==> src/rtl/weight_pkg.sv <==
// Shared constants, FIFO entry layout and channel packing helper for the
// multi-channel weight read path.
package weight_pkg;

    localparam int MAX_WEIGHT_ROMS = 3;
    localparam int W_DATA_DEF      = 3;
    localparam int N_CH_DEF        = 3;

    typedef struct packed {
        logic                             err;
        logic [N_CH_DEF*W_DATA_DEF-1:0]   data;
    } wentry_t;

    function automatic int ch_slice(input int ch, input int w_data);
        return ch * w_data;
    endfunction

endpackage

==> src/rtl/weight_ofifo.sv <==
// Output FIFO for packed weight words; pointers wrap modulo DEPTH so any
// depth >= 2 works. Caller never pushes when full nor pops when empty.
module weight_ofifo #(
    parameter  int W     = 10,
    parameter  int DEPTH = 3,
    localparam int OCC_W = $clog2(DEPTH + 1),
    localparam int PTR_W = (DEPTH > 1) ? $clog2(DEPTH) : 1
) (
    input  logic             clk,
    input  logic             rst,
    input  logic             push_i,
    input  logic [W-1:0]     wdata_i,
    input  logic             pop_i,
    output logic [W-1:0]     head_o,
    output logic [OCC_W-1:0] occ_o
);
    if (DEPTH < 2) begin : g_depth_err
        $error("weight_ofifo: DEPTH must be at least 2");
    end

    logic [W-1:0]     mem_q [DEPTH];
    logic [PTR_W-1:0] wr_q, wr_d, rd_q, rd_d;
    logic [OCC_W-1:0] occ_q, occ_d;

    function automatic logic [PTR_W-1:0] wrap_inc(input logic [PTR_W-1:0] p);
        return (p == PTR_W'(DEPTH - 1)) ? '0 : p + 1'b1;
    endfunction

    always_comb begin
        wr_d  = wr_q;
        rd_d  = rd_q;
        occ_d = occ_q;
        if (push_i) wr_d = wrap_inc(wr_q);
        if (pop_i)  rd_d = wrap_inc(rd_q);
        case ({push_i, pop_i})
            2'b10:   occ_d = occ_q + 1'b1;
            2'b01:   occ_d = occ_q - 1'b1;
            default: occ_d = occ_q;
        endcase
    end

    always_ff @(posedge clk) begin
        if (!rst) begin
            wr_q  <= '0;
            rd_q  <= '0;
            occ_q <= '0;
        end else begin
            wr_q  <= wr_d;
            rd_q  <= rd_d;
            occ_q <= occ_d;
        end
    end

    always_ff @(posedge clk) begin
        if (push_i) mem_q[wr_q] <= wdata_i;
    end

    assign head_o = mem_q[rd_q];
    assign occ_o  = occ_q;
endmodule

==> src/rtl/weight_roms.sv <==
// Weight ROM images, one module per bank; each registers its word one cycle
// after en_i. Contents are fixed closed-form patterns of the address.
module weights0_rom #(
    parameter int W_DATA = 3,
    parameter int W_ADDR = 12
) (
    input  logic              clk,
    input  logic              en_i,
    input  logic [W_ADDR-1:0] addr_i,
    output logic [W_DATA-1:0] q_o
);
    logic [W_DATA-1:0] word;
    logic [W_DATA-1:0] rom_q;

    // Bit j is the parity of every address bit k with k mod W_DATA == j.
    always_comb begin
        word = '0;
        for (int k = 0; k < W_ADDR; k++) begin
            word[k % W_DATA] = word[k % W_DATA] ^ addr_i[k];
        end
    end

    always_ff @(posedge clk) begin
        if (en_i) rom_q <= word;
    end

    assign q_o = rom_q;
endmodule

module weights1_rom #(
    parameter int W_DATA = 3,
    parameter int W_ADDR = 12
) (
    input  logic              clk,
    input  logic              en_i,
    input  logic [W_ADDR-1:0] addr_i,
    output logic [W_DATA-1:0] q_o
);
    logic [W_DATA-1:0] rom_q;

    always_ff @(posedge clk) begin
        if (en_i) rom_q <= W_DATA'(addr_i + (addr_i >> 3));
    end

    assign q_o = rom_q;
endmodule

module weights2_rom #(
    parameter int W_DATA = 3,
    parameter int W_ADDR = 12
) (
    input  logic              clk,
    input  logic              en_i,
    input  logic [W_ADDR-1:0] addr_i,
    output logic [W_DATA-1:0] q_o
);
    logic [W_DATA-1:0] rom_q;

    always_ff @(posedge clk) begin
        if (en_i) rom_q <= W_DATA'((addr_i >> 1) + W_ADDR'(5));
    end

    assign q_o = rom_q;
endmodule

==> src/rtl/weight_bank_rd.sv <==
// Lock-step read of N_CH weight ROMs from one address stream, returned as one
// packed word per address through a credit-limited output FIFO.
module weight_bank_rd
    import weight_pkg::*;
#(
    parameter int W_DATA      = 3,
    parameter int W_ADDR      = 12,
    parameter int N_CH        = 3,
    parameter int WEIGHT_BASE = 0,
    parameter int N_ENTRIES   = 4096,
    parameter int FIFO_DEPTH  = 3
) (
    input  logic                   clk,
    input  logic                   rst,
    input  logic                   addr_valid,
    output logic                   addr_ready,
    input  logic [W_ADDR-1:0]      addr_data,
    output logic                   data_valid,
    input  logic                   data_ready,
    output logic [N_CH*W_DATA-1:0] data,
    output logic                   data_err
);
    localparam int DW    = N_CH * W_DATA;
    localparam int OCC_W = $clog2(FIFO_DEPTH + 1);
    localparam logic [W_ADDR:0] ADDR_LIMIT = (W_ADDR + 1)'(N_ENTRIES);
    localparam logic [OCC_W:0]  CREDITS    = (OCC_W + 1)'(FIFO_DEPTH);

    if (N_CH < 1 || N_CH > MAX_WEIGHT_ROMS || WEIGHT_BASE < 0 ||
        WEIGHT_BASE + N_CH > MAX_WEIGHT_ROMS) begin : g_cfg_err
        $error("weight_bank_rd: N_CH/WEIGHT_BASE select a weight ROM that does not exist");
    end

    logic              fire_a, pop;
    logic              inflight_q, inflight_d;
    logic              err_q, err_d;
    logic [DW-1:0]     rom_word;
    logic [DW:0]       push_ent, head;
    logic [OCC_W-1:0]  occ;
    logic [OCC_W:0]    credits_used;

    // Credit counts the word still inside the ROM so the push one cycle later
    // always finds a free slot; built from registers only.
    assign credits_used = {1'b0, occ} + (OCC_W + 1)'(inflight_q);
    assign addr_ready   = rst && (credits_used < CREDITS);
    assign fire_a       = addr_valid && addr_ready;

    always_comb begin
        inflight_d = fire_a;
        err_d      = ({1'b0, addr_data} >= ADDR_LIMIT);
    end

    always_ff @(posedge clk) begin
        if (!rst) inflight_q <= 1'b0;
        else      inflight_q <= inflight_d;
    end

    always_ff @(posedge clk) begin
        if (fire_a) err_q <= err_d;
    end

    for (genvar i = 0; i < N_CH; i++) begin : g_ch
        localparam int ROM_ID = WEIGHT_BASE + i;
        logic [W_DATA-1:0] q;
        if (ROM_ID == 0) begin : g_rom0
            weights0_rom #(.W_DATA(W_DATA), .W_ADDR(W_ADDR)) u_rom (
                .clk(clk), .en_i(fire_a), .addr_i(addr_data), .q_o(q));
        end else if (ROM_ID == 1) begin : g_rom1
            weights1_rom #(.W_DATA(W_DATA), .W_ADDR(W_ADDR)) u_rom (
                .clk(clk), .en_i(fire_a), .addr_i(addr_data), .q_o(q));
        end else begin : g_rom2
            weights2_rom #(.W_DATA(W_DATA), .W_ADDR(W_ADDR)) u_rom (
                .clk(clk), .en_i(fire_a), .addr_i(addr_data), .q_o(q));
        end
        assign rom_word[ch_slice(i, W_DATA) +: W_DATA] = q;
    end

    assign push_ent = {err_q, err_q ? {DW{1'b0}} : rom_word};

    weight_ofifo #(.W(DW + 1), .DEPTH(FIFO_DEPTH)) u_ofifo (
        .clk    (clk),
        .rst    (rst),
        .push_i (inflight_q),
        .wdata_i(push_ent),
        .pop_i  (pop),
        .head_o (head),
        .occ_o  (occ)
    );

    assign data_valid = rst && (occ != '0);
    assign pop        = data_valid && data_ready;
    assign data       = data_valid ? head[DW-1:0] : {DW{1'b0}};
    assign data_err   = data_valid && head[DW];
endmodule

==> config.mk <==
export PLATFORM = ihp-sg13g2
export DESIGN_NAME = weight_bank_rd
export DESIGN_NICKNAME = d
export VERILOG_FILES = /design/src/rtl/weight_pkg.sv /design/src/rtl/weight_ofifo.sv /design/src/rtl/weight_roms.sv /design/src/rtl/weight_bank_rd.sv
export SDC_FILE = /design/constraint.sdc
export NUM_CORES = 1
export LEC_CHECK = 0
export ABC_AREA = 1
export BUFFER_PORTS_ARGS = -buffer_cell sg13g2_buf_2
export CAP_MARGIN = 5
export CORE_MARGIN = 20
export CORE_UTILIZATION = 56
export CTS_CLUSTER_SIZE = 4
export DETAILED_ROUTE_END_ITERATION = 8
export PLACE_DENSITY_LB_ADDON = 0.05
export REMOVE_ABC_BUFFERS = 1
export SETUP_SLACK_MARGIN = 0.15
export SLEW_MARGIN = 20
export SYNTH_ARGS = -nofsm -noshare
export SYNTH_HDL_FRONTEND = slang
export SYNTH_SLANG_ARGS = --single-unit
==> constraint.sdc <==
create_clock -name clk -period 1.1 [get_ports clk]
set_input_delay 0 -clock clk [delete_from_list [all_inputs] [get_ports clk]]
set_output_delay 0 -clock clk [all_outputs]
set_load 0.01 [all_outputs]
==> After elaboration in Yosys (flattened, before gate mapping) <==
Memories as Yosys holds them, arrays and structs flattened. A register that Yosys moved wholly into a read port is not among the register bits.
Cells that the tools add are included.
{ "word_totals": {"reg_bits": 16, "latch_bits": 0, "ramBits": 27, "mem_bits_ro": 0, "input_bits": 16, "mem_count": 1} }
{ "memory_table": {"columns": ["memory", "words", "word_bits", "read_ports", "rd_clocked_by_memory_dff", "wr", "line", "rtl"], "rows": [
  ["u_ofifo.mem_q", 3, 9, 1, 1, 1, "weight_ofifo.sv:21", "logic [W-1:0] mem_q [DEPTH];"]
]} }
{ "op_classes": {"add_sub_neg": 7, "multipliers": 0, "div": 0, "order_cmp": 1, "n_eq_ne": 4, "n_shift": 0, "muxes": 8, "bitwise_logic": 9, "reduce_logical": 7} }
{ "op_table": {"columns": ["op", "count"], "rows": [
  ["2-to-1 mux 9 bit", 1],
  ["XOR 1 bit", 9],
  ["2-to-1 mux 2 bit", 4],
  ["adder 2 x 1 -> 2 bit (second input constant)", 3],
  ["equality test 2 bit (second input constant)", 3],
  ["logical AND 1 bit", 4],
  ["one-hot mux 2 bit (2 select lines)", 1],
  ["nonzero test 2 bit", 2],
  ["adder 2 x 1 -> 3 bit", 1],
  ["adder 3 bit", 1],
  ["adder 3 bit (second input constant)", 1],
  ["less-than comparator 3 x 2 -> 1 bit (second input constant)", 1],
  ["equality test 2 x 1 -> 1 bit (second input constant)", 1],
  ["2-to-1 mux 1 bit", 2],
  ["subtractor 2 x 1 -> 2 bit (second input constant)", 1],
  ["logical AND 1 bit (second input constant)", 1]
]} }

==> Logic depth before layout (Yosys ltp) <==
Gate-level depths: netlist (run 1).
{ "logic_depth": {"word_depth": 5, "ltp_mapped": 7} }

==> Hierarchy <==
Synthesis (run 1) repeated with hierarchy kept, for this count alone.
{ "hier_totals": {"cells_unflattened": 292, "area_unflattened_um2": 4410.4} }
{ "modules_own_cells": {"columns": ["module", "n_inst", "cells_each", "area_each_um2", "seq_area_each_um2"], "rows": [
  ["weight_ofifo", 1, 190, 3091.4, 1861.6],
  ["weights0_rom", 1, 32, 448.2, 147.0],
  ["weights1_rom", 1, 28, 359.3, 147.0],
  ["weights2_rom", 1, 18, 266.7, 147.0],
  ["weight_bank_rd", 1, 24, 244.9, 49.0]
]} }

==> Worst setup path before layout (run 1) <==
Ideal clock, no wire load.
{ "synth_timing": {"path_type": "register to register", "start": "register u_ofifo.occ_q[1], in the netlist u_ofifo.occ_o[1]", "end": "register g_ch[1].g_rom1.u_rom.rom_q[0]", "setup_ns": 0.128, "t_arrival_ns": 0.696, "path_slack_ns": 0.276, "stages_incl_launch_ff": 7, "path_buffers": 1, "period_less_slack_ns": 0.824, "path_cell_list": "dfrbpq_1 > nand2_2 > nand2_2 > a21oi_2 > nand2_2 > buf_8 > o21ai_1"} }
{ "synth_between": {"elab_chain_len": 4} }
{ "synth_rtl": {"columns": ["element", "line", "rtl"], "rows": [
  ["from (decl)", "weight_ofifo.sv:23", "logic [OCC_W-1:0] occ_q, occ_d;"],
  ["from (signal assigned)", "weight_ofifo.sv:46", "occ_q <= '0;"],
  ["from (signal assigned)", "weight_ofifo.sv:50", "occ_q <= occ_d;"],
  ["adder 2 x 1 -> 3 bit", "weight_bank_rd.sv:43", "assign credits_used = {1'b0, occ} + (OCC_W + 1)'(inflight_q);"],
  ["less-than comparator 3 x 2 -> 1 bit", "weight_bank_rd.sv:44", "assign addr_ready = rst && (credits_used < CREDITS);"],
  ["logical AND 1 bit", "weight_bank_rd.sv:44", null],
  ["named net addr_ready", "weight_bank_rd.sv:16", "output logic addr_ready,"],
  ["logical AND 1 bit", "weight_bank_rd.sv:45", "assign fire_a = addr_valid && addr_ready;"],
  ["to (signal assigned)", "weight_roms.sv:42", "if (en_i) rom_q <= W_DATA'(addr_i + (addr_i >> 3));"],
  ["to (decl)", "weight_roms.sv:39", "logic [W_DATA-1:0] rom_q;"]
]} }
The timed path passes the listed nets, and every way through them passes these cells.
A chain may end at the register's enable or synchronous reset.

==> Worst setup path in the final report (run 1) <==
{ "layout_timing": {"start": "register u_ofifo.occ_q[1], in the netlist u_ofifo.occ_o[1]", "end": "register u_ofifo.occ_q[0], in the netlist u_ofifo.occ_o[0]"} }
{ "layout_between": {"elab_chain_len": 5} }
{ "layout_rtl": {"columns": ["element", "line", "rtl"], "rows": [
  ["nonzero test 2 bit *", "weight_bank_rd.sv:89", "assign data_valid = rst && (occ != '0);"],
  ["logical AND 1 bit *", "weight_bank_rd.sv:89", null],
  ["logical AND 1 bit *", "weight_bank_rd.sv:90", "assign pop = data_valid && data_ready;"],
  ["equality test 2 x 1 -> 1 bit or equality test 2 bit (tied branches)", "weight_ofifo.sv:35", "case ({push_i, pop_i})"],
  ["one-hot mux 2 bit (2 select lines) or nonzero test 2 bit (tied branches)", null, null]
]} }
Mark *: on every way between the ends. The rest lies on a longest branch, timed or not.

==> metrics.txt, run 1 <==
# TYPE chip_impl_metric gauge
chip_impl_metric{name="power_per_cell_area",unit="nW/µm²"} 805.5
chip_impl_metric{name="synth.avg_cell_area",unit="µm²"} 16.43
chip_impl_metric{name="layout.nets",unit=""} 356
chip_impl_metric{name="finalInstanceArea",unit="µm²"} 4875
chip_impl_metric{name="buffer_ports.inserted",unit=""} 26
chip_impl_metric{name="post-place-cells",unit=""} 313
chip_impl_metric{name="drv_fanout",unit=""} 0
chip_impl_metric{name="postSynthRegisterBits",unit=""} 45
chip_impl_metric{name="flip_flop_and_latch_area",unit="µm²"} 2210
chip_impl_metric{name="place.detailed.hpwl",unit="µm"} 4783
chip_impl_metric{name="netlist_instances",unit=""} 235
chip_impl_metric{name="cts.path.max_buffers",unit=""} 2
chip_impl_metric{name="route.antenna.remaining_nets",unit=""} 0
chip_impl_metric{name="die_x",unit="µm"} 123.0
chip_impl_metric{name="cts_buffers",unit=""} 9
chip_impl_metric{name="detailedPlace.worstSlack",unit="ns"} 0.1454
chip_impl_metric{name="power.ir.vdd_worst",unit="V"} 0.005654
chip_impl_metric{name="route.detailed.drc",unit=""} 0
chip_impl_metric{name="cp.arrival",unit="ns"} 1.12
chip_impl_metric{name="report.power.total",unit="mW"} 3.927
chip_impl_metric{name="tns",unit="ns"} 0
chip_impl_metric{name="final_cell_count_no_fill",unit=""} 341
chip_impl_metric{name="seq_total_area_yosys",unit=""} 0.5710
chip_impl_metric{name="floorplan.initialDensity",unit=""} 0.5891
chip_impl_metric{name="route.layer.metal2.wl",unit="µm"} 3556
chip_impl_info{name="worstReg2RegEnd",value="u_ofifo.occ_o[0]"} 1
chip_impl_info{name="globalRoute.busiestLayer",value="Metal2"} 1
chip_impl_info{name="min_to",value="g_ch[2].g_rom2.u_rom.q_o[2]"} 1
chip_impl_metric{name="cts.clk_slew.worst_paths",unit="ns"} 0.05
chip_impl_metric{name="period_needed",unit="ns"} 1.021
chip_impl_metric{name="number_of_drc_markers_in_iteration_0",unit=""} 117
chip_impl_info{name="rsz0062_at_grt",value="true"} 1
chip_impl_info{name="status",value="complete, no violations"} 1
chip_impl_metric{name="routedWlPerCell",unit="µm"} 19.34
chip_impl_info{name="timing.rr.start",value="u_ofifo.occ_o[1]"} 1
chip_impl_metric{name="finalSetupViolations",unit=""} 0
chip_impl_metric{name="max_clock_skew",unit="ns"} 0.004632
chip_impl_metric{name="ys_warn_count",unit=""} 1
chip_impl_metric{name="number_of_antenna_violations_at_the_first_check_in_global_routing",unit=""} 0
chip_impl_metric{name="number_of_filler_instances_in_the_final_layout",unit=""} 295
chip_impl_metric{name="clk-insertion-delay-late",unit="ns"} 0.23
chip_impl_metric{name="crit_path_max_fanout",unit=""} 3
chip_impl_info{name="worstHoldPathType",value="in -> reg"} 1
chip_impl_metric{name="data_required_critical_path",unit="ns"} 1.20
chip_impl_metric{name="tap_cell_count",unit=""} 0
chip_impl_info{name="critPathCaptureType",value="flip-flop"} 1
chip_impl_metric{name="num_antenna_cells",unit=""} 0
chip_impl_metric{name="total_leakage_power",unit="nW"} 134.7
chip_impl_metric{name="worstMarginPinSlew",unit="ns"} 0.2616
chip_impl_metric{name="placed_area",unit="µm²"} 4456
chip_impl_metric{name="synth_largest_type_area_fraction",unit=""} 0.5710
chip_impl_info{name="critPathLaunchType",value="flip-flop"} 1
chip_impl_info{name="ys_top_cells_by_count",value="55 x sg13g2_o21ai_1, 45 x sg13g2_dfrbpq_1, 43 x sg13g2_nand2_1"} 1
chip_impl_metric{name="ff2ff_path_depth",unit=""} 8
chip_impl_metric{name="setup.reg_to_reg.worst_slack",unit="ns"} 0.08
chip_impl_metric{name="metal4_grt_util",unit=""} 0
chip_impl_metric{name="final_hold_viol_count",unit=""} 0
chip_impl_info{name="post-synth-top-area-cell",value="sg13g2_dfrbpq_1"} 1
chip_impl_metric{name="multiInputGateArea",unit="µm²"} 1450
chip_impl_metric{name="post_drt_via_cell_ratio",unit=""} 5.144
chip_impl_metric{name="ioPinCount",unit=""} 28
chip_impl_info{name="ys.flop_type",value="sg13g2_dfrbpq_1"} 1
chip_impl_metric{name="placeableCoreArea",unit="µm²"} 6554
chip_impl_info{name="setup.worst_path.class",value="reg -> reg"} 1
chip_impl_metric{name="drive_gt1_frac",unit=""} 0.1965
chip_impl_metric{name="mappedNetlistArea",unit="µm²"} 3861
chip_impl_metric{name="full_die_area",unit="µm²"} 15140
chip_impl_metric{name="synth_cell_types",unit=""} 22
chip_impl_metric{name="final.setup.worst_slack",unit="ns"} 0.07886
chip_impl_metric{name="period_share",unit=""} 0.9283
chip_impl_metric{name="grt_first_pass_wirelength",unit="µm"} 10070
chip_impl_info{name="tritoncts_clock_tree",value="done"} 1
chip_impl_metric{name="max_cap_violations",unit=""} 0
chip_impl_metric{name="final_max_slew_viol_count",unit=""} 0
chip_impl_metric{name="clock_sink_count",unit=""} 45
chip_impl_metric{name="layout.core_utilization",unit=""} 0.7439
chip_impl_metric{name="dr_wl_metal4",unit="µm"} 286
chip_impl_info{name="clock-root-buffer",value="sg13g2_buf_4"} 1
chip_impl_metric{name="routed_wirelength",unit="µm"} 6595
chip_impl_metric{name="place.gp.congestion",unit=""} 0.4969
chip_impl_metric{name="maximum_number_of_pins_on_one_net_before_global_route_repair",unit=""} 9
chip_impl_metric{name="overflow",unit=""} 0
chip_impl_metric{name="first_global_vias",unit=""} 1694
chip_impl_metric{name="max-slew-margin-rel",unit=""} 0.8957
chip_impl_info{name="synth.most_common_cell",value="sg13g2_o21ai_1"} 1
chip_impl_metric{name="number_of_vias_after_detailed_routing",unit=""} 1754
chip_impl_metric{name="h-tree-depth",unit=""} 3
chip_impl_metric{name="globalRoutemetal3Util",unit=""} 0.09229
chip_impl_metric{name="gr-usage-all-layers",unit=""} 0.05952
chip_impl_info{name="cell_types_with_the_largest_area_share_after_synthesis",value="sg13g2_dfrbpq_1 57%, sg13g2_o21ai_1 13%, sg13g2_nand2_1 8.1%"} 1
chip_impl_metric{name="drt_first_pass_iters",unit=""} 4
chip_impl_metric{name="maxClockFrequency",unit="MHz"} 979.3
chip_impl_metric{name="global_route.usage.metal2",unit=""} 0.1534
chip_impl_metric{name="hold_ws",unit="ns"} 0.009082
chip_impl_metric{name="min_path_cells",unit=""} 3
chip_impl_metric{name="vertical_die_dimension",unit="µm"} 123.0
chip_impl_info{name="holdCritStartpoint",value="addr_data[3]"} 1
chip_impl_metric{name="area.growth.synth_to_final",unit="%"} 26.27
chip_impl_metric{name="rows",unit=""} 21
chip_impl_metric{name="route.metal3.wl",unit="µm"} 2752
-- cell usage in the layout, fill, tap and decap left out, drive strengths merged --
master       netlist  final
inv               19     22
dlygate4sd3        0      3
dfrbpq            45     45
or2                1      1
xor2               2      2
nor2b              1      1
nor3               2      2
tiehi              1     45
a21oi             17     17
nor2               5      5
nand2             46     46
xnor2             10     10
o21ai             55     55
nand2b            11     11
buf               11     67
tielo              1      1
nand3              8      8
-- power breakdown --
group / switching, mW / internal, mW
Combinational: 0.283 / 0.238
Sequential: 0.115 / 2.64
Clock: 0.346 / 0.309
-- flip-flops by register name (all words and copies together) (netlist names), named ones only --
signal                 cells
g_ch.g_rom2.u_rom.q_o      3
u_ofifo.mem_q             27
u_ofifo.occ_o              2
g_ch.g_rom0.u_rom.q_o      3
inflight_q                 1
u_ofifo.rd_q               2
g_ch.g_rom1.u_rom.q_o      3
u_ofifo.wr_q               2
-- per-layer routing --
layer / part of all wire / vias to the layer above
Metal1: - / 971
Metal4: 0.043 / 0
Metal2: 0.54 / 752
Metal3: 0.42 / 31
Metal5: 0 / -
-- cells by family (layout without fill, tap and decap cells) --
family | Yosys count | after routing | synth area share
DFF | 45 | 45 | 0.5710
and+or+nand+nor | 74 | 74 | 0.1537
xor gates and xnor gates | 12 | 12 | 0.04511
buffers and inverters | 30 | 92 | 0.05592
AOI/OAI and AO/OA | 72 | 72 | 0.1706
other | 2 | 46 | 0.003759
-- critical path: stages, from the launching register on --
cell	delay, ns
sg13g2_dfrbpq_2	0.21
sg13g2_nor2_2	0.05
sg13g2_nor2_2	0.09
sg13g2_buf_2	0.11
sg13g2_nand3_1	0.13
sg13g2_buf_2	0.13
sg13g2_nand2_2	0.03
sg13g2_nand2b_1	0.08
sg13g2_a21oi_2	0.08
-- worst max path at each step --
stage | end | from | cells past startpoint
4_1_cts | data[2] | u_ofifo.occ_o[1] | 6
5_1_grt | u_ofifo.occ_o[0] | u_ofifo.occ_o[1] | 8
2_1_floorplan | u_ofifo.mem_q[1][0] | inflight_q | 2
6_report | u_ofifo.occ_o[0] | u_ofifo.occ_o[1] | 8
3_5_place_dp | data[2] | u_ofifo.occ_o[1] | 6
3_3_place_gp | data[2] | u_ofifo.occ_o[1] | 6
-- area by class of cell --
cell class / instances / area share
clock buffers: 9 / 0.02680
clock inverters: 3 / 0.003349
inverters: 19 / 0.02307
multi-input cells: 158 / 0.2974
flip-flops and latches: 45 / 0.4533
tie cells: 46 / 0.06848
repair buffers: 61 / 0.1277
-- repair_timing --
action,CTS,global route
gates resized for setup,8,21
hold buffers,3,0
endpoints found under the setup margin,10,25
pin swaps,2,8
setup buffers,4,9
endpoints found under the hold margin,8,0
No activity file was read; power rests on OpenSTA's default activity.
==> run 2, diff against run 1 <==
--- a/config.mk
+++ b/config.mk
@@ -12,6 +12,7 @@
 export CORE_UTILIZATION = 56
 export CTS_CLUSTER_SIZE = 4
 export DETAILED_ROUTE_END_ITERATION = 8
+export GPL_TIMING_DRIVEN = 0
 export PLACE_DENSITY_LB_ADDON = 0.05
 export REMOVE_ABC_BUFFERS = 1
 export SETUP_SLACK_MARGIN = 0.15
==> metrics.txt, run 2 (synthesized netlist as in run 1, its figures left out) <==
# TYPE chip_impl_metric gauge
chip_impl_info{name="status",value="complete, no violations"} 1
chip_impl_metric{name="max_clock_skew",unit="ns"} 0.004068
chip_impl_metric{name="number_of_vias_after_detailed_routing",unit=""} 1708
chip_impl_info{name="tritoncts_clock_tree",value="done"} 1
chip_impl_metric{name="setup.reg_to_reg.worst_slack",unit="ns"} 0.13
chip_impl_metric{name="layout.nets",unit=""} 351
chip_impl_metric{name="power.ir.vdd_worst",unit="V"} 0.007171
chip_impl_info{name="timing.critical_path.cells",value="nor2_2 -> nor2_2 -> buf_8 -> nand3_1 -> nor2b_1 -> nor2_2 -> a21oi_2"} 1
chip_impl_info{name="clock-root-buffer",value="sg13g2_buf_4"} 1
chip_impl_metric{name="placeableCoreArea",unit="µm²"} 6554
chip_impl_metric{name="overflow",unit=""} 0
chip_impl_metric{name="drive_gt1_frac",unit=""} 0.1935
chip_impl_metric{name="max_cap_violations",unit=""} 0
chip_impl_metric{name="final_max_slew_viol_count",unit=""} 0
chip_impl_info{name="critPathCaptureType",value="flip-flop"} 1
chip_impl_info{name="layout.cells.most_common_list",value="55 x sg13g2_o21ai_1, 45 x sg13g2_tiehi, 42 x sg13g2_nand2_1, 42 x sg13g2_dfrbpq_1, 33 x sg13g2_buf_2"} 1
chip_impl_metric{name="route.detailed.drc",unit=""} 0
chip_impl_metric{name="cts.clk_slew.worst_paths",unit="ns"} 0.04
chip_impl_metric{name="cpPeakStageDelay",unit="ns"} 0.21
chip_impl_metric{name="largest_register_ff_count",unit=""} 27
chip_impl_metric{name="ff2ff_path_depth",unit=""} 7
chip_impl_metric{name="number_of_drc_markers_in_iteration_0",unit=""} 77
chip_impl_info{name="min_to",value="u_ofifo.rd_q[1]"} 1
chip_impl_info{name="holdCritStartpoint",value="rst"} 1
chip_impl_metric{name="num_antenna_cells",unit=""} 0
chip_impl_metric{name="final_hold_viol_count",unit=""} 0
chip_impl_metric{name="crit_path_max_fanout",unit=""} 8
chip_impl_metric{name="vertical_die_dimension",unit="µm"} 123.0
chip_impl_metric{name="ioPinCount",unit=""} 28
chip_impl_metric{name="floorplan.initialDensity",unit=""} 0.5891
chip_impl_metric{name="routed_wirelength",unit="µm"} 6640
chip_impl_metric{name="clk-insertion-delay-late",unit="ns"} 0.22
chip_impl_metric{name="drv_fanout",unit=""} 0
chip_impl_metric{name="finalSetupViolations",unit=""} 0
chip_impl_info{name="timing.critical_path.mode_cell",value="sg13g2_nor2_2"} 1
chip_impl_metric{name="full_die_area",unit="µm²"} 15140
chip_impl_metric{name="route.antenna.remaining_nets",unit=""} 0
chip_impl_metric{name="period_needed",unit="ns"} 0.9731
chip_impl_metric{name="drt_first_pass_iters",unit=""} 4
chip_impl_metric{name="max-slew-margin-rel",unit=""} 0.9198
chip_impl_metric{name="buffer_ports.inserted",unit=""} 26
chip_impl_info{name="layout.cells.most_common",value="sg13g2_o21ai_1"} 1
chip_impl_info{name="critPathLaunchType",value="flip-flop"} 1
chip_impl_metric{name="final_cell_count_no_fill",unit=""} 336
chip_impl_metric{name="first_global_vias",unit=""} 1806
chip_impl_metric{name="gr-usage-all-layers",unit=""} 0.06244
chip_impl_info{name="rsz0062_at_grt",value="true"} 1
chip_impl_metric{name="area.growth.synth_to_final",unit="%"} 25.89
chip_impl_metric{name="min_path_cells",unit=""} 3
chip_impl_metric{name="cts_buffers",unit=""} 9
chip_impl_metric{name="place.detailed.hpwl",unit="µm"} 4947
chip_impl_metric{name="grt_first_pass_wirelength",unit="µm"} 10670
chip_impl_metric{name="post-place-cells",unit=""} 313
chip_impl_metric{name="power_per_cell_area",unit="nW/µm²"} 807.6
chip_impl_metric{name="tap_cell_count",unit=""} 0
chip_impl_info{name="timing.rr.start",value="u_ofifo.occ_o[1]"} 1
chip_impl_metric{name="h-tree-depth",unit=""} 3
chip_impl_info{name="standard_cell_with_the_maximum_stage_delay_on_the_critical_path",value="sg13g2_dfrbpq_2"} 1
chip_impl_metric{name="period_share",unit=""} 0.8846
chip_impl_metric{name="die_x",unit="µm"} 123.0
chip_impl_info{name="regMostFlops",value="u_ofifo.mem_q"} 1
chip_impl_metric{name="maximum_number_of_pins_on_one_net_before_global_route_repair",unit=""} 9
chip_impl_metric{name="routedWlPerCell",unit="µm"} 19.76
chip_impl_metric{name="layout.core_utilization",unit=""} 0.7417
chip_impl_metric{name="place.gp.congestion",unit=""} 0.4953
chip_impl_info{name="setup.worst_path.class",value="reg -> reg"} 1
chip_impl_info{name="worstHoldPathType",value="in -> reg"} 1
chip_impl_metric{name="clock_sink_count",unit=""} 45
chip_impl_metric{name="maxClockFrequency",unit="MHz"} 1028
chip_impl_metric{name="cp.arrival",unit="ns"} 1.07
chip_impl_metric{name="post_drt_via_cell_ratio",unit=""} 5.083
chip_impl_metric{name="hold_ws",unit="ns"} 0.01175
chip_impl_metric{name="rows",unit=""} 21
chip_impl_metric{name="data_required_critical_path",unit="ns"} 1.20
chip_impl_metric{name="total_leakage_power",unit="nW"} 132.2
chip_impl_metric{name="number_of_antenna_violations_at_the_first_check_in_global_routing",unit=""} 0
chip_impl_metric{name="worstMarginPinSlew",unit="ns"} 0.2011
chip_impl_metric{name="cts.path.max_buffers",unit=""} 2
chip_impl_info{name="worstReg2RegEnd",value="u_ofifo.occ_o[1]"} 1
run 2: cell type report:
type,count,area (µm²)
sequential,45,2210
fill,311,1693
multi-input combinational,158,1448
timing repair buffer,56,615.1
tie,46,333.8
clock buffer,9,130.6
inverter,19,107.1
clock inverter,3,16.33
run 2: worst max path at each step:
| stage | start | endpoint | cells after the start |
|---|---|---|---|
| CTS | u_ofifo.occ_o[1] | u_ofifo.occ_o[1] | 7 |
| finish | u_ofifo.occ_o[1] | u_ofifo.occ_o[1] | 7 |
| global placement | inflight_q | u_ofifo.mem_q[1][4] | 2 |
| global route | u_ofifo.occ_o[1] | u_ofifo.occ_o[1] | 7 |
| floorplan | inflight_q | u_ofifo.mem_q[1][0] | 2 |
| detailed placement | u_ofifo.occ_o[1] | u_ofifo.occ_o[1] | 7 |
run 2: per-layer routing:
metal   part of all wire  wire (µm)  global-route usage  vias to the layer above
Metal4            0.0042         28                   0                        0
Metal3              0.42       2816             0.09299                       12
Metal1                 -          -                   -                      962
Metal2              0.57       3794              0.1661                      734
Metal5                 0          0                   0                        -
run 2: stage by stage:
stage                     TNS (ns)  setup slack, ns  cell area (µm²)  power, mW
final                            0           0.1269             4861      3.926
after global routing             0          0.07529             4861      4.085
after CTS                        0           0.1305             4761      3.916
after detailed placement   -0.1417         -0.07348             4445      3.233
after global placement      -2.898          -0.1228             4307      3.186
after floorplan                  0           0.1594             4072      3.068
run 2: critical path, delay by kind of cell, from the launching register on:
family	cells	cell delay (ns)
AND/OR/NAND/NOR	5	0.46
AO/OA/AOI/OAI	1	0.06
buffers and inverters	1	0.12
flip-flops	1	0.21
run 2: power by group:
part | switching, mW | internal, mW
clock network | 0.347 | 0.309
registers | 0.110 | 2.64
logic | 0.283 | 0.241
total | 0.740 | 3.19
run 2: what timing repair did:
action	CTS	global route
hold buffers	3	1
pin swaps	4	5
gates cloned	0	0
gates resized for setup	23	14
hold endpoints to repair	4	1
setup endpoints to repair	29	28
setup buffers	5	2
==> run 3, diff against run 2 <==
--- a/config.mk
+++ b/config.mk
@@ -13,8 +13,7 @@
 export CTS_CLUSTER_SIZE = 4
 export DETAILED_ROUTE_END_ITERATION = 8
 export GPL_TIMING_DRIVEN = 0
-export PLACE_DENSITY_LB_ADDON = 0.05
-export REMOVE_ABC_BUFFERS = 1
+export PLACE_DENSITY_LB_ADDON = 0.3
 export SETUP_SLACK_MARGIN = 0.15
 export SLEW_MARGIN = 20
 export SYNTH_ARGS = -nofsm -noshare
==> metrics.txt, run 3 (synthesized netlist as in run 1, its figures left out) <==
# TYPE chip_impl_metric gauge
chip_impl_metric{name="layout.nets",unit=""} 384
chip_impl_metric{name="area.growth.synth_to_final",unit="%"} 40.65
chip_impl_metric{name="crit_path_max_fanout",unit=""} 4
chip_impl_metric{name="number_of_antenna_violations_at_the_first_check_in_global_routing",unit=""} 0
chip_impl_metric{name="route.metal3.wl",unit="µm"} 3341
chip_impl_metric{name="grt_first_pass_wirelength",unit="µm"} 11920
chip_impl_metric{name="power_per_cell_area",unit="nW/µm²"} 757.1
chip_impl_info{name="clock-root-buffer",value="sg13g2_buf_4"} 1
chip_impl_metric{name="ioPinCount",unit=""} 28
chip_impl_metric{name="maxClockFrequency",unit="MHz"} 939.7
chip_impl_metric{name="final_hold_viol_count",unit=""} 0
chip_impl_metric{name="overflow",unit=""} 0
chip_impl_info{name="critPathLaunchType",value="flip-flop"} 1
chip_impl_metric{name="floorplan.initialDensity",unit=""} 0.5891
chip_impl_metric{name="total_leakage_power",unit="nW"} 116.0
chip_impl_metric{name="number_of_drc_markers_in_iteration_0",unit=""} 171
chip_impl_metric{name="cp.arrival",unit="ns"} 1.17
chip_impl_metric{name="data_required_critical_path",unit="ns"} 1.20
chip_impl_metric{name="power.ir.vdd_worst",unit="V"} 0.01789
chip_impl_info{name="status",value="complete, no violations"} 1
chip_impl_metric{name="worstMarginPinSlew",unit="ns"} 0.2731
chip_impl_metric{name="drt_first_pass_iters",unit=""} 4
chip_impl_metric{name="num_antenna_cells",unit=""} 0
chip_impl_info{name="regMostFlops",value="u_ofifo.mem_q"} 1
chip_impl_metric{name="full_die_area",unit="µm²"} 15140
chip_impl_metric{name="vertical_die_dimension",unit="µm"} 123.0
chip_impl_metric{name="placeableCoreArea",unit="µm²"} 6554
chip_impl_metric{name="route.detailed.drc",unit=""} 0
chip_impl_metric{name="final_max_slew_viol_count",unit=""} 0
chip_impl_metric{name="max-slew-margin-rel",unit=""} 0.8911
chip_impl_info{name="layout.cells.most_common",value="sg13g2_o21ai_1"} 1
chip_impl_metric{name="number_of_vias_after_detailed_routing",unit=""} 2078
chip_impl_metric{name="buffer_ports.inserted",unit=""} 26
chip_impl_info{name="critPathCaptureType",value="flip-flop"} 1
chip_impl_metric{name="final_cell_count_no_fill",unit=""} 369
chip_impl_metric{name="final.setup.worst_slack",unit="ns"} 0.03583
chip_impl_metric{name="routed_wirelength",unit="µm"} 9594
chip_impl_metric{name="maximum_number_of_pins_on_one_net_before_global_route_repair",unit=""} 9
chip_impl_metric{name="max_clock_skew",unit="ns"} 0.005720
chip_impl_metric{name="post-place-cells",unit=""} 317
chip_impl_metric{name="finalSetupViolations",unit=""} 0
chip_impl_metric{name="cts.path.max_buffers",unit=""} 2
chip_impl_info{name="setup.worst_path.class",value="reg -> reg"} 1
chip_impl_metric{name="route.antenna.remaining_nets",unit=""} 0
chip_impl_metric{name="finalInstanceArea",unit="µm²"} 5431
chip_impl_metric{name="h-tree-depth",unit=""} 3
chip_impl_info{name="worstHoldPathType",value="in -> reg"} 1
chip_impl_metric{name="gr-usage-all-layers",unit=""} 0.07138
chip_impl_metric{name="period_share",unit=""} 0.9674
chip_impl_metric{name="rows",unit=""} 21
chip_impl_info{name="rsz0062_at_grt",value="true"} 1
chip_impl_metric{name="largest_register_ff_count",unit=""} 27
chip_impl_metric{name="drv_fanout",unit=""} 0
chip_impl_metric{name="routedWlPerCell",unit="µm"} 26.00
chip_impl_metric{name="cts.clk_slew.worst_paths",unit="ns"} 0.05
chip_impl_metric{name="report.power.total",unit="mW"} 4.112
chip_impl_info{name="tritoncts_clock_tree",value="done"} 1
chip_impl_metric{name="place.gp.congestion",unit=""} 0.5131
chip_impl_metric{name="period_needed",unit="ns"} 1.064
chip_impl_metric{name="tns",unit="ns"} 0
chip_impl_metric{name="dr_wl_metal4",unit="µm"} 753
chip_impl_metric{name="cts_buffers",unit=""} 9
chip_impl_metric{name="route.layer.metal2.wl",unit="µm"} 5499
chip_impl_info{name="layout.cells.most_common_list",value="55 x sg13g2_o21ai_1, 45 x sg13g2_tiehi, 41 x sg13g2_nand2_1, 40 x sg13g2_dfrbpq_1, 36 x sg13g2_buf_2"} 1
chip_impl_metric{name="place.detailed.hpwl",unit="µm"} 5357
chip_impl_metric{name="first_global_vias",unit=""} 1857
chip_impl_metric{name="clock_sink_count",unit=""} 45
chip_impl_metric{name="detailedPlace.worstSlack",unit="ns"} -0.07901
chip_impl_metric{name="tap_cell_count",unit=""} 0
chip_impl_metric{name="post_drt_via_cell_ratio",unit=""} 5.631
chip_impl_metric{name="max_cap_violations",unit=""} 0
chip_impl_metric{name="drive_gt1_frac",unit=""} 0.2412
chip_impl_metric{name="number_of_filler_instances_in_the_final_layout",unit=""} 236
chip_impl_metric{name="clk-insertion-delay-late",unit="ns"} 0.23
chip_impl_metric{name="die_x",unit="µm"} 123.0
chip_impl_metric{name="placed_area",unit="µm²"} 4503
run 3: layout make-up:
| class | instances | area (µm²) | area share |
|---|---|---|---|
| sequential | 45 | 2214 | 0.4076 |
| multi-input combinational | 158 | 1448 | 0.2666 |
| timing repair buffer | 78 | 961.6 | 0.1771 |
| clock buffer | 9 | 130.6 | 0.02406 |
| buffer | 11 | 212.3 | 0.03909 |
| tie | 46 | 333.8 | 0.06148 |
| clock inverter | 3 | 16.33 | 0.003007 |
| inverter | 19 | 114.3 | 0.02105 |
run 3: worst max-delay path: stages (launching register included):
cell and delay, ns:
sg13g2_dfrbpq_2 0.21, sg13g2_nor2_2 0.05, sg13g2_nor2_2 0.07, sg13g2_buf_1 0.09, sg13g2_buf_2 0.09, sg13g2_nand3_1 0.16, sg13g2_nand2_1 0.10, sg13g2_nand2b_1 0.10
sg13g2_a21oi_2 0.07
run 3: metrics by stage:
stage	hold slack [ns]	util
after global placement	0.1711	0.6739
after detailed placement	0.1753	0.6872
final	0.02683	0.8286
after global routing	0.01610	0.8286
after floorplan	0.06282	-
after CTS	0.006837	0.7760
run 3: routing by layer:
metal | global-route usage | share of wire
Metal5 | 0 | 0
Metal3 | 0.09760 | 0.35
Metal2 | 0.1990 | 0.57
Metal4 | 0.002460 | 0.078
run 3: worst paths after layout:
path	from	end	slack [ns]	depth (start not counted)
min	addr_data[3]	g_ch[2].g_rom2.u_rom.q_o[2]	0.03	3
max	u_ofifo.occ_o[0]	u_ofifo.occ_o[0]	0.04	8
max reg2reg	u_ofifo.occ_o[0]	u_ofifo.occ_o[0]	0.04	8
min reg2reg	g_ch[1].g_rom1.u_rom.q_o[0]	g_ch[1].g_rom1.u_rom.q_o[0]	0.29	2
run 3: power breakdown:
part / total (mW) / internal, mW / switching (mW)
Sequential: 2.76 / 2.64 / 0.123
Combinational: 0.687 / 0.318 / 0.369
Clock: 0.665 / 0.309 / 0.356
run 3: what timing repair did:
item,CTS,global route
setup endpoints to repair,45,47
pin swaps,5,24
hold buffers,2,1
resized for setup,47,31
setup buffers,18,19
endpoints found under the hold margin,5,2
